**src/rtl/score_scan.sv**
```systemverilog
// Multiplexed score display driver with blanking slots and win blink.
// Define SCORE_SEG7_EN to add a registered seven-segment output seg_o.
module score_scan #(
  parameter int NUM_DIGITS = 2,
  parameter int SCAN_DIV   = 1,
  parameter int BLINK_BITS = 10,
  parameter int WIN_SCORE  = 9
) (
  input  logic                    clk,
  input  logic                    reset_n,
  input  logic [4*NUM_DIGITS-1:0] scores,
  output logic [3:0]              digit_o,
  output logic [NUM_DIGITS-1:0]   cath,
`ifdef SCORE_SEG7_EN
  output logic [6:0]              seg_o,
`endif
  output logic                    frame_o
);

  localparam int PW = (SCAN_DIV > 1) ? $clog2(SCAN_DIV) : 1;
  localparam int IW = $clog2(NUM_DIGITS);
  // A 5-bit threshold of 16 can never be reached by a 4-bit digit.
  localparam logic [4:0] WIN =
    (WIN_SCORE > 16) ? 5'd16 : 5'(WIN_SCORE);

  typedef enum logic {BLANK, SHOW} state_t;

  state_t                state;
  logic [PW-1:0]         pre;
  logic [IW-1:0]         idx;
  logic [BLINK_BITS-1:0] blink;
  logic                  on_q;
  logic                  tick;
  logic                  game_over;
  logic [3:0]            cur;

  assign tick = (pre == PW'(SCAN_DIV - 1));

  always_comb begin
    cur = '0;
    for (int k = 0; k < NUM_DIGITS; k++)
      if (idx == IW'(k))
        cur = scores[4*k +: 4];
  end

  always_comb begin
    game_over = 1'b0;
    for (int k = 0; k < NUM_DIGITS; k++)
      if ({1'b0, scores[4*k +: 4]} >= WIN)
        game_over = 1'b1;
  end

`ifdef SCORE_SEG7_EN
  function automatic logic [6:0] seg7(input logic [3:0] d);
    logic [6:0] s;
    case (d)
      4'd0:    s = 7'h3f;
      4'd1:    s = 7'h06;
      4'd2:    s = 7'h5b;
      4'd3:    s = 7'h4f;
      4'd4:    s = 7'h66;
      4'd5:    s = 7'h6d;
      4'd6:    s = 7'h7d;
      4'd7:    s = 7'h07;
      4'd8:    s = 7'h7f;
      4'd9:    s = 7'h6f;
      default: s = 7'h40;
    endcase
    return s;
  endfunction
`endif

  always_ff @(posedge clk or negedge reset_n) begin
    if (!reset_n) begin
      pre     <= '0;
      state   <= BLANK;
      idx     <= '0;
      digit_o <= '0;
      frame_o <= 1'b0;
      blink   <= '0;
      on_q    <= 1'b1;
`ifdef SCORE_SEG7_EN
      seg_o   <= '0;
`endif
    end else begin
      blink   <= blink + BLINK_BITS'(1);
      on_q    <= !game_over || blink[BLINK_BITS-1];
      frame_o <= 1'b0;
      pre     <= tick ? '0 : pre + PW'(1);
      if (tick) begin
        unique case (state)
          BLANK: begin
            state   <= SHOW;
            digit_o <= cur;
`ifdef SCORE_SEG7_EN
            seg_o   <= seg7(cur);
`endif
          end
          SHOW: begin
            state <= BLANK;
            if (idx == IW'(NUM_DIGITS - 1)) begin
              idx     <= '0;
              frame_o <= 1'b1;
            end else begin
              idx <= idx + IW'(1);
            end
          end
        endcase
      end
    end
  end

  // Gate only the cathodes; the scan keeps running while blanked.
  assign cath = (state == SHOW && on_q)
              ? (NUM_DIGITS'(1) << idx) : '0;

endmodule

```
**config.mk**
```make
export PLATFORM = ihp-sg13g2
export DESIGN_NAME = score_scan
export DESIGN_NICKNAME = d
export VERILOG_FILES = /design/src/rtl/score_scan.sv
export SDC_FILE = /design/constraint.sdc
export NUM_CORES = 1
export LEC_CHECK = 0
export ABC_AREA = 1
export BUFFER_PORTS_ARGS = -buffer_cell sg13g2_buf_1
export CORE_AREA = 18 18 81 84
export DETAILED_ROUTE_END_ITERATION = 10
export DIE_AREA = 0 0 99 102
export MAX_ROUTING_LAYER = Metal4
export SYNTH_ARGS = -nofsm -noshare
export SYNTH_HDL_FRONTEND = slang
export SYNTH_SLANG_ARGS = --single-unit
```
**constraint.sdc**
```tcl
create_clock -name clk -period 1.8 [get_ports clk]
set_input_delay 0.18 -clock clk [delete_from_list [all_inputs] [get_ports clk]]
set_output_delay 0.18 -clock clk [all_outputs]
set_load 0.01 [all_outputs]
```
; Yosys cells after proc, flatten, opt, wreduce, memory -nomap -nowiden
; Index checks and enable logic that the tools add are counted.
[op_classes]
add_sub_neg = 3
magnitude_cmp = 2
shifts = 1
mux = 10
n_bitwise = 2
reduce_logical = 5
[op_table]
columns = cell, n
row1 = "adder 10 x 1 -> 10 bit, second input constant", 1
row2 = "greater-or-equal comparator 4 bit, second input constant", 2
row3 = two-way mux 1 bit, 7
row4 = two-way mux 4 bit, 1
row5 = AND reduction 2 bit, 2
row6 = "adder 1 bit, second input constant", 2
row7 = two-way mux 2 bit, 1
row8 = inverter 1 bit, 2
row9 = case mux 1 bit (2 select lines), 1
row10 = "<< shifter 1 x 1 -> 2 bit, first input constant", 1
row11 = logical AND 1 bit, 1
row12 = zero test 1 bit, 1
row13 = logical OR 1 bit, 1
[totals]
reg_bits = 19
in_bits = 10
output_inout_bits = 7
wordCells = 30

; Depth between registers and ports, before layout
; Gate-level depths: netlist (run 1).
[depth]
ltp_word = 5
depth_mapped = 7
ltp_nobuf = 7

; Least setup slack after synthesis (run 1)
; Ideal clock, no wire load.
[synth_timing]
path_type = register to register
from = register blink[0]
to = register blink[9]
setup_ps = 119
arrival_ps = 818
required_ps = 1681
slack_ps = 863
stages_incl_launch_ff = 7
path_buffers = 0
synth_period_minus_slack_ps = 937
cell_sequence = dfrbpq_1 nand2_2 nor3_2 nand3_1 nor3_2 nand3_1 nand2_1
[synth_via]
elab_chain_cells = 1
[synth_rtl]
columns = item, line
row1 = "start, declared", 31  ; logic [BLINK_BITS-1:0] blink;
row2 = "start signal, assigned", 86  ; blink <= blink + BLINK_BITS'(1);
row3 = adder 10 x 1 -> 10 bit, 86
; No other way between the ends.
; A chain may end at the register's enable or synchronous reset.

; Worst setup path after layout (run 1)
; Ends and elaborated chain as after synthesis.

==> results_dict.tcl, run 1 <==
set metrics [dict create \
    ctsHoldBuffers 0 \
    outcome "complete, no violations" \
    crit_slowest_cell "dfrbpq_1" \
    fin_setup_tns_ns 0 \
    drc 0 \
    htreeDepth 2 \
    ys_warn_count 1 \
    netlist_instances 73 \
    setup_viol 0 \
    dr_wl_metal4_um 38 \
    rsz0062_at_grt "no" \
    io_buffers 16 \
    syn_area_sq_mm 0.00137 \
    grt_usage 0.0425 \
    syn_to_final_growth_pct 13.7 \
    final_cell_area_sq_mm 0.00155 \
    worst_setup_path_start_kind "flip-flop" \
    initial_core_util 0.341 \
    final_max_slew_viol_count 0 \
    metal3WireLength_um 736 \
    cp.required_ns 1.87 \
    n_tap_cell 0 \
    vias 520 \
    seqCellArea_sq_um 882 \
    max-slew-margin-rel 0.909 \
    cts.sinks 18 \
    ys_ff_latch 18 \
    dieWidth_um 99 \
    synth_area_per_cell_sq_um 18.7 \
    drtPass1Iterations 4 \
    max_stage_delay_ns 0.22 \
    metal2_length_um 1140 \
    place_congestion 0.553 \
    ant_nets 0 \
    clkTransAtPathRegs_ns 0.06 \
    path_class "flip-flop to flip-flop" \
    wirelength_um 1920 \
    diodes 0 \
    arrival_ns 1.14 \
    fin_skew_ns 0.00342 \
    end_kind "flip-flop" \
    grt_pass1_wl_um 3170 \
    num_rows 17 \
    finalCritPeriodShare 0.591 \
    fillers 260 \
    dieArea_sq_mm 0.0101 \
    finalHoldViolations 0 \
    tightest_slew_ns 0.228 \
    max_freq_mhz 940 \
    drt-initial-drc-count 28 \
    p_per_area_mw_per_mm2 447 \
    path_max_fanout 4 \
    path_cells "nand2_2 -> nor3_2 -> nand3_1 -> nor2_1 -> nand3_1 -> nand2_1 -> nand2_1" \
    drive_gt1_frac 0.0816 \
    dp_hpwl_um 1490 \
    clock_latency_ns 0.18 \
    synth_cell_types 16 \
    grt_max_degree 9 \
    post-route-min-period_ns 1.06 \
    overflow 0 \
    multi_input_area_sq_um 408 \
    layout.nets 108 \
    drv_fanout 0 \
    ios 17 \
    cts_root_buf "buf_2" \
    fp.dieH_um 102 \
    yosysSeqAreaShare 0.645 \
    cts_tree "done" \
    wl_per_cell_um 19.6 \
    postCtsResizedCells 0 \
    antenna_found_initial 0 \
    hp-class "input pin to flip-flop" \
    core_sq_mm 0.00401 \
    place_area_sq_mm 0.00150 \
    clockBufferDepth 2 \
    leakage_nw 158 \
    syn_nets 83 \
    post-cts-setup-buffers 0 \
    maxCapViolCount 0 \
    peakVddDrop_v 0.00172 \
    routed_via_density 5.31 \
    grt_pass1_vias 525 \
    numCtsBuffers 5 \
]
==> placed cells by master, fill, tap and decap left out <==
cell type	n
nand3_1	3
buf_2	5
nor2b_1	2
nor3_2	2
dfrbpq_1	18
nor3_1	3
xor2_1	4
o21ai_1	1
a21oi_1	6
nor2_1	4
nand2b_1	2
a22oi_1	4
nand2_1	7
nand2_2	1
xnor2_1	2
inv_1	15
buf_1	19
==> synth_stat cells (all sizes together) <==
master | number | area [sq um]
nor2 | 4 | 29.0
nand3 | 3 | 27.2
a21oi | 6 | 54.4
o21ai | 1 | 9.07
buf | 1 | 7.26
nand2b | 2 | 18.1
nor3 | 5 | 59.9
nand2 | 8 | 61.7
xnor2 | 2 | 29.0
inv | 13 | 70.8
xor2 | 4 | 58.1
dfrbpq | 18 | 882
a22oi | 4 | 43.4
nor2b | 2 | 18.1
==> path summary, 6_finish.rpt <==
kind,slack [ns],from,endpoint,cells after the start
worst max-delay path,0.74,blink[0],blink[9],7
worst min-delay path,0.19,scores[0],digit_o[0],3
worst max register to register,0.74,blink[0],blink[9],7
worst min register to register,0.27,blink[9],on_q,1
max in group asynchronous,1.27,reset_n,blink[2],2
min in group asynchronous,0.23,reset_n,blink[8],1
==> power by group <==
group	internal (mW)	switching, mW
logic	0.00936	0.0136
registers	0.529	0.00165
clock network	0.0585	0.0834
total	0.597	0.0987
==> flip-flops by register name (all words and copies together) (netlist names) <==
name / count
idx: 1
frame_o: 1
state: 1
blink: 10
on_q: 1
digit_o: 4
==> routing by layer <==
metal | part of all wire | up-vias | track usage
Metal5 | 0 | - | -
Metal2 | 0.60 | 217 | 0.0823
Metal3 | 0.38 | 7 | 0.0446
Metal4 | 0.020 | 0 | 0
Metal1 | - | 296 | -
==> cell families after synthesis <==
logic type	after synthesis	synth area share
AOI/OAI and AO/OA	11	0.0781
and+or+nand+nor	24	0.157
buffers and inverters	14	0.0570
xor gates and xnor gates	6	0.0637
DFF	18	0.645
==> stage by stage <==
stage | setup slack, ns | power (mW) | hold WS, ns | util | instances
after CTS | 0.744 | 0.702 | 0.175 | 0.388 | 98
final | 0.736 | 0.696 | 0.187 | 0.388 | 98
after global placement | 0.800 | 0.561 | 0.255 | 0.374 | 91
after detailed placement | 0.758 | 0.561 | 0.258 | 0.374 | 91
after floorplan | 0.863 | 0.546 | 0.231 | - | 73
after global routing | 0.592 | 0.719 | 0.177 | 0.388 | 98
==> critical path, delay by kind of cell, from the launching register on <==
kind / cells / cell delay, ns
flip-flops: 1 / 0.22
AND/OR/NAND/NOR: 7 / 0.75
==> cell type report <==
class / count / area share
flip-flops and latches: 18 / 0.567
repair buffers: 19 / 0.0887
clock inverters: 2 / 0.00700
multi-input cells: 41 / 0.263
clock buffers: 5 / 0.0292
inverters: 13 / 0.0455
No activity file was read; power rests on OpenSTA's default activity.
==> run 2, diff against run 1 <==
- clock period: 1.8 -> 0.9 ns (I/O delays scaled with it)
==> run 2 against run 1 <==
The flow now finishes with violations (setup timing). Sequential share of layout area is 2.9 points lower. Total power increased by 100%. Largest power group unchanged. Register-to-register slack lost 0.76 ns. Critical path depth down 1. Wire length up 19%. Worst hold slack got worse by 0.10 ns. Clock skew rose by 0.0043 ns. Via count grew 9.6%. Highest routed layer unchanged.
==> results_dict.tcl, run 2 (synthesized netlist as in run 1, its figures left out) <==
set metrics [dict create \
    leakage_nw 153 \
    grt_usage 0.0458 \
    htreeDepth 2 \
    path_max_fanout 3 \
    seqPwrFrac 0.752 \
    finalCritPeriodShare 1.03 \
    finalHoldViolations 0 \
    syn_to_final_growth_pct 20.4 \
    hold_ws_ns 0.0860 \
    power_frac_clock 0.215 \
    largest-register "blink" \
    largest_reg_flops 10 \
    fin_skew_ns 0.00772 \
    final_cell_area_sq_mm 0.00165 \
    p_sw_uw 205 \
    metal3WireLength_um 805 \
    ff2ff_setup_slack_ns -0.02 \
    num_rows 17 \
    peakVddDrop_v 0.00463 \
    p_per_area_mw_per_mm2 858 \
    core_sq_mm 0.00401 \
    max-slew-margin-rel 0.909 \
    path_cells "inv_4 -> nor3_2 -> nand3_1 -> nor3_2 -> nand3_1 -> nand2_1" \
    layout_commonest_cell "buf_1" \
    cts.sinks 18 \
    initial_core_util 0.341 \
    clkTransAtPathRegs_ns 0.06 \
    tightest_slew_ns 0.229 \
    metal2_length_um 1400 \
    p_total_mw 1.41 \
    dieWidth_um 99 \
    routed_via_density 5.23 \
    biggestRegsByFlops "blink x10, digit_o x4" \
    numCtsBuffers 5 \
    n_tap_cell 0 \
    max_freq_mhz 1080 \
    drc 0 \
    cp.required_ns 0.96 \
    worst_setup_path_start_kind "flip-flop" \
    post-route-min-period_ns 0.923 \
    drtPass1Iterations 4 \
    place_congestion 0.558 \
    hp-class "input pin to flip-flop" \
    clock_latency_ns 0.19 \
    placedCellCount 94 \
    dr_wl_metal4_um 79 \
    violations "setup timing" \
    drv_fanout 0 \
    fin_setup_tns_ns -0.0272 \
    arrival_ns 0.99 \
    fp.dieH_um 102 \
    vias 570 \
    layout.nets 118 \
    post-route-util 0.411 \
    final_max_slew_viol_count 0 \
    internal-power_mw 1.21 \
    antenna_found_initial 0 \
    max_stage_delay_ns 0.21 \
    io_buffers 16 \
    clockBufferDepth 2 \
    wl_per_cell_um 21.0 \
    grt_pass1_vias 563 \
    rsz0062_at_grt "yes" \
    crit_slowest_cell "dfrbpq_2" \
    path_class "flip-flop to flip-flop" \
    place_area_sq_mm 0.00152 \
    dp_hpwl_um 1620 \
    p_sw_frac 0.145 \
    drive_gt1_frac 0.119 \
    cts_tree "done" \
    grt_pass1_wl_um 3460 \
    layout_common_cells "29 x buf_1, 15 x dfrbpq_1, 14 x inv_1" \
    overflow 0 \
    wirelength_um 2290 \
    cts_root_buf "buf_2" \
    fillers 253 \
    dp_slack_ns -0.0361 \
    fin_ws_ns -0.0231 \
    dieArea_sq_mm 0.0101 \
    maxCapViolCount 0 \
    outcome "finished, violations left" \
    drt-initial-drc-count 31 \
    ant_nets 0 \
    end_kind "flip-flop" \
    ios 17 \
    setup_viol 2 \
    final_cells 109 \
    diodes 0 \
    grt_max_degree 9 \
    comb_power_share 0.033 \
]
## run 2: cell types whose count changed in the layout (fill, tap and decap cells not counted)
cell / before / now
buf_1: 19 / 29
dfrbpq_2: 0 / 3
dfrbpq_1: 18 / 15
inv_4: 0 / 1
inv_1: 15 / 14
buf_2: 5 / 6
## run 2: worst paths after layout
path	startpoint	endpoint	depth (start not counted)
setup / recovery	blink[2]	blink[9]	6
hold / removal	scores[3]	on_q	3
max in group asynchronous	reset_n	blink[3]	2
hold reg to reg	blink[9]	on_q	1
min in group asynchronous	reset_n	blink[9]	1
setup reg to reg	blink[2]	blink[9]	6
## run 2: final cells by class
class / instances / area, sq um / share of cell area
multi-input combinational: 41 / 408 / 0.248
clock inverter: 2 / 10.9 / 0.00661
clock buffer: 6 / 52.6 / 0.0319
sequential: 18 / 887 / 0.539
timing repair buffer: 29 / 212 / 0.129
inverter: 13 / 76.2 / 0.0463
## run 2: power by group through the flow
stage / logic (mW) / registers, mW / clock network (mW)
2_1_floorplan: 0.0128 / 1.08 / 0
3_3_place_gp: 0.0457 / 1.08 / 0
3_5_place_dp: 0.0467 / 1.08 / 0
4_1_cts: 0.0475 / 1.06 / 0.321
5_1_grt: 0.0521 / 1.06 / 0.353
6_report: 0.0462 / 1.06 / 0.304
## run 2: routing by layer
metal,track usage,share of wire,up-vias
Metal5,-,0,-
Metal4,0,0.035,0
Metal3,0.0465,0.35,8
Metal2,0.0907,0.61,245
Metal1,-,-,317
## run 2: worst max-delay path: cells and delay by family (launching register included)
kind                   cells  cell delay (ns)
buffers and inverters      1             0.03
DFF                        1             0.21
and+or+nand+nor            5             0.55
## run 2: what timing repair did
item                                    in CTS  in global routing
hold buffers                                 0                  0
pin swaps                                    1                  1
gates resized for setup                      3                  2
endpoints found under the setup margin       2                  6
setup buffers                                2                  6
==> run 3, diff against run 2 <==
- CORE_AREA: 18 18 81 84 -> not set
- CORE_MARGIN: not set -> 18
- CORE_UTILIZATION: not set -> 30
- DIE_AREA: 0 0 99 102 -> not set
==> run 3 against run 2 <==
The flow still finishes with violations (setup timing). First-iteration DRC count decreased by 58%. Clock skew decreased by 0.0034 ns. Cell area shrank 1.4%. Worst hold slack gained 0.0036 ns. Non-clock buffer count decreased by 2. Combinational power is essentially flat. Cell count fell by 2.8%.
==> results_dict.tcl, run 3 (synthesized netlist as in run 1, its figures left out) <==
set metrics [dict create \
    dieWidth_um 104 \
    vias 542 \
    cp.required_ns 0.95 \
    hold_ws_ns 0.0896 \
    p_per_area_mw_per_mm2 859 \
    end_kind "flip-flop" \
    cts.sinks 18 \
    htreeDepth 2 \
    n_tap_cell 0 \
    core_sq_mm 0.00432 \
    peakVddDrop_v 0.00221 \
    clock_latency_ns 0.18 \
    holdPathStages 3 \
    final_cell_area_sq_mm 0.00162 \
    layout_common_cells "25 x buf_1, 15 x dfrbpq_1, 14 x inv_1" \
    ant_nets 0 \
    syn_to_final_growth_pct 18.7 \
    r2r-start "blink[3]" \
    ff2ff_setup_slack_ns -0.02 \
    tightest_slew_ns 0.183 \
    antenna_found_initial 0 \
    cts_tree "done" \
    violations "setup timing" \
    initial_core_util 0.317 \
    io_buffers 16 \
    diodes 0 \
    max_freq_mhz 1090 \
    drt-initial-drc-count 13 \
    place_congestion 0.554 \
    drive_gt1_frac 0.132 \
    drc 0 \
    largest-register "blink" \
    layout.nets 116 \
    maxCapViolCount 0 \
    biggestRegsByFlops "blink x10, digit_o x4" \
    fin_ws_ns -0.0182 \
    wl_per_cell_um 19.9 \
    grt_usage 0.0435 \
    grt_max_degree 9 \
    dieArea_sq_mm 0.0107 \
    routed_via_density 5.11 \
    post-route-min-period_ns 0.918 \
    rsz0062_at_grt "yes" \
    path_class "flip-flop to flip-flop" \
    layout_commonest_cell "buf_1" \
    drtPass1Iterations 4 \
    fp.dieH_um 104 \
    largest_reg_flops 10 \
    num_rows 17 \
    overflow 0 \
    cts_root_buf "buf_2" \
    fin_skew_ns 0.00435 \
    outcome "finished, violations left" \
    min_from "scores[7]" \
    dp_hpwl_um 1590 \
    setup_viol 2 \
    grt_pass1_wl_um 3550 \
    clockBufferDepth 2 \
    grt_pass1_vias 627 \
    path_max_fanout 3 \
    clkTransAtPathRegs_ns 0.06 \
    hp-class "input pin to flip-flop" \
    fillers 276 \
    min_to "on_q" \
    finalCritPeriodShare 1.02 \
    arrival_ns 0.97 \
    final_max_slew_viol_count 0 \
    drv_fanout 0 \
    leakage_nw 175 \
    regToRegEndpoint "blink[8]" \
    wirelength_um 2110 \
    numCtsBuffers 5 \
    cp-startpoint "blink[3]" \
    ctsHoldBuffers 0 \
    p_total_mw 1.40 \
    worst_setup_path_start_kind "flip-flop" \
    r2r_cells 5 \
    ios 17 \
    max-slew-margin-rel 0.927 \
    place_area_sq_mm 0.00153 \
    finalHoldViolations 0 \
]
## run 3: cell count changes in the layout (fill, tap and decap cells not counted), sizes merged
cell	before	now
buf	35	32
## run 3: worst max path at each step
stage,depth (start not counted),endpoint,slack [ns]
4_1_cts,5,blink[8],-0.03
2_1_floorplan,6,blink[9],-0.03
6_report,5,blink[8],-0.02
3_5_place_dp,5,blink[8],-0.009
5_1_grt,5,blink[8],-0.08
3_3_place_gp,5,blink[8],0.02
## run 3: area by class of cell
cell class	instances	area [sq um]	area share
Timing Repair Buffer	27	200	0.123
Clock buffer	5	45.4	0.0279
Multi-Input combinational cell	41	408	0.251
Clock inverter	2	10.9	0.00670
Sequential cell	18	887	0.546
Inverter	13	72.6	0.0447
## run 3: worst max-delay path, cell delays in order, from the launching register on
cell and delay [ns]:
dfrbpq_1 0.18, inv_1 0.05, nor3_2 0.10, nand3_1 0.15, nor3_2 0.16, xor2_1 0.14
## run 3: timing repair
action | in CTS | in global routing
endpoints found under the setup margin | 2 | 6
resized for setup | 2 | 1
setup buffers | 4 | 2
pin swaps | 5 | 2
hold endpoints to repair | 0 | 0
## run 3: layer usage
metal	part of all wire	up-vias	GRT usage	wire length, um
Metal4	0.0066	0	0	14
Metal3	0.42	4	0.0531	896
Metal5	0	-	-	0
Metal1	-	310	-	-
Metal2	0.57	228	0.0741	1200
## run 3: where the power goes
group	switching, mW	total [mW]	internal [mW]
Clock	0.167	0.284	0.117
Combinational	0.0264	0.0460	0.0196
Sequential	0.00351	1.06	1.06
Total	0.197	1.40	1.20
## run 3: stage by stage
step                instances  setup WS, ns  utilization  setup TNS, ns
global route              106       -0.0780        0.376         -0.242
CTS                       105       -0.0254        0.374        -0.0481
finish                    106       -0.0182        0.376        -0.0331
detailed placement         94      -0.00888        0.353        -0.0122
global placement           94        0.0223        0.353              0
floorplan                  73       -0.0316            -        -0.0579
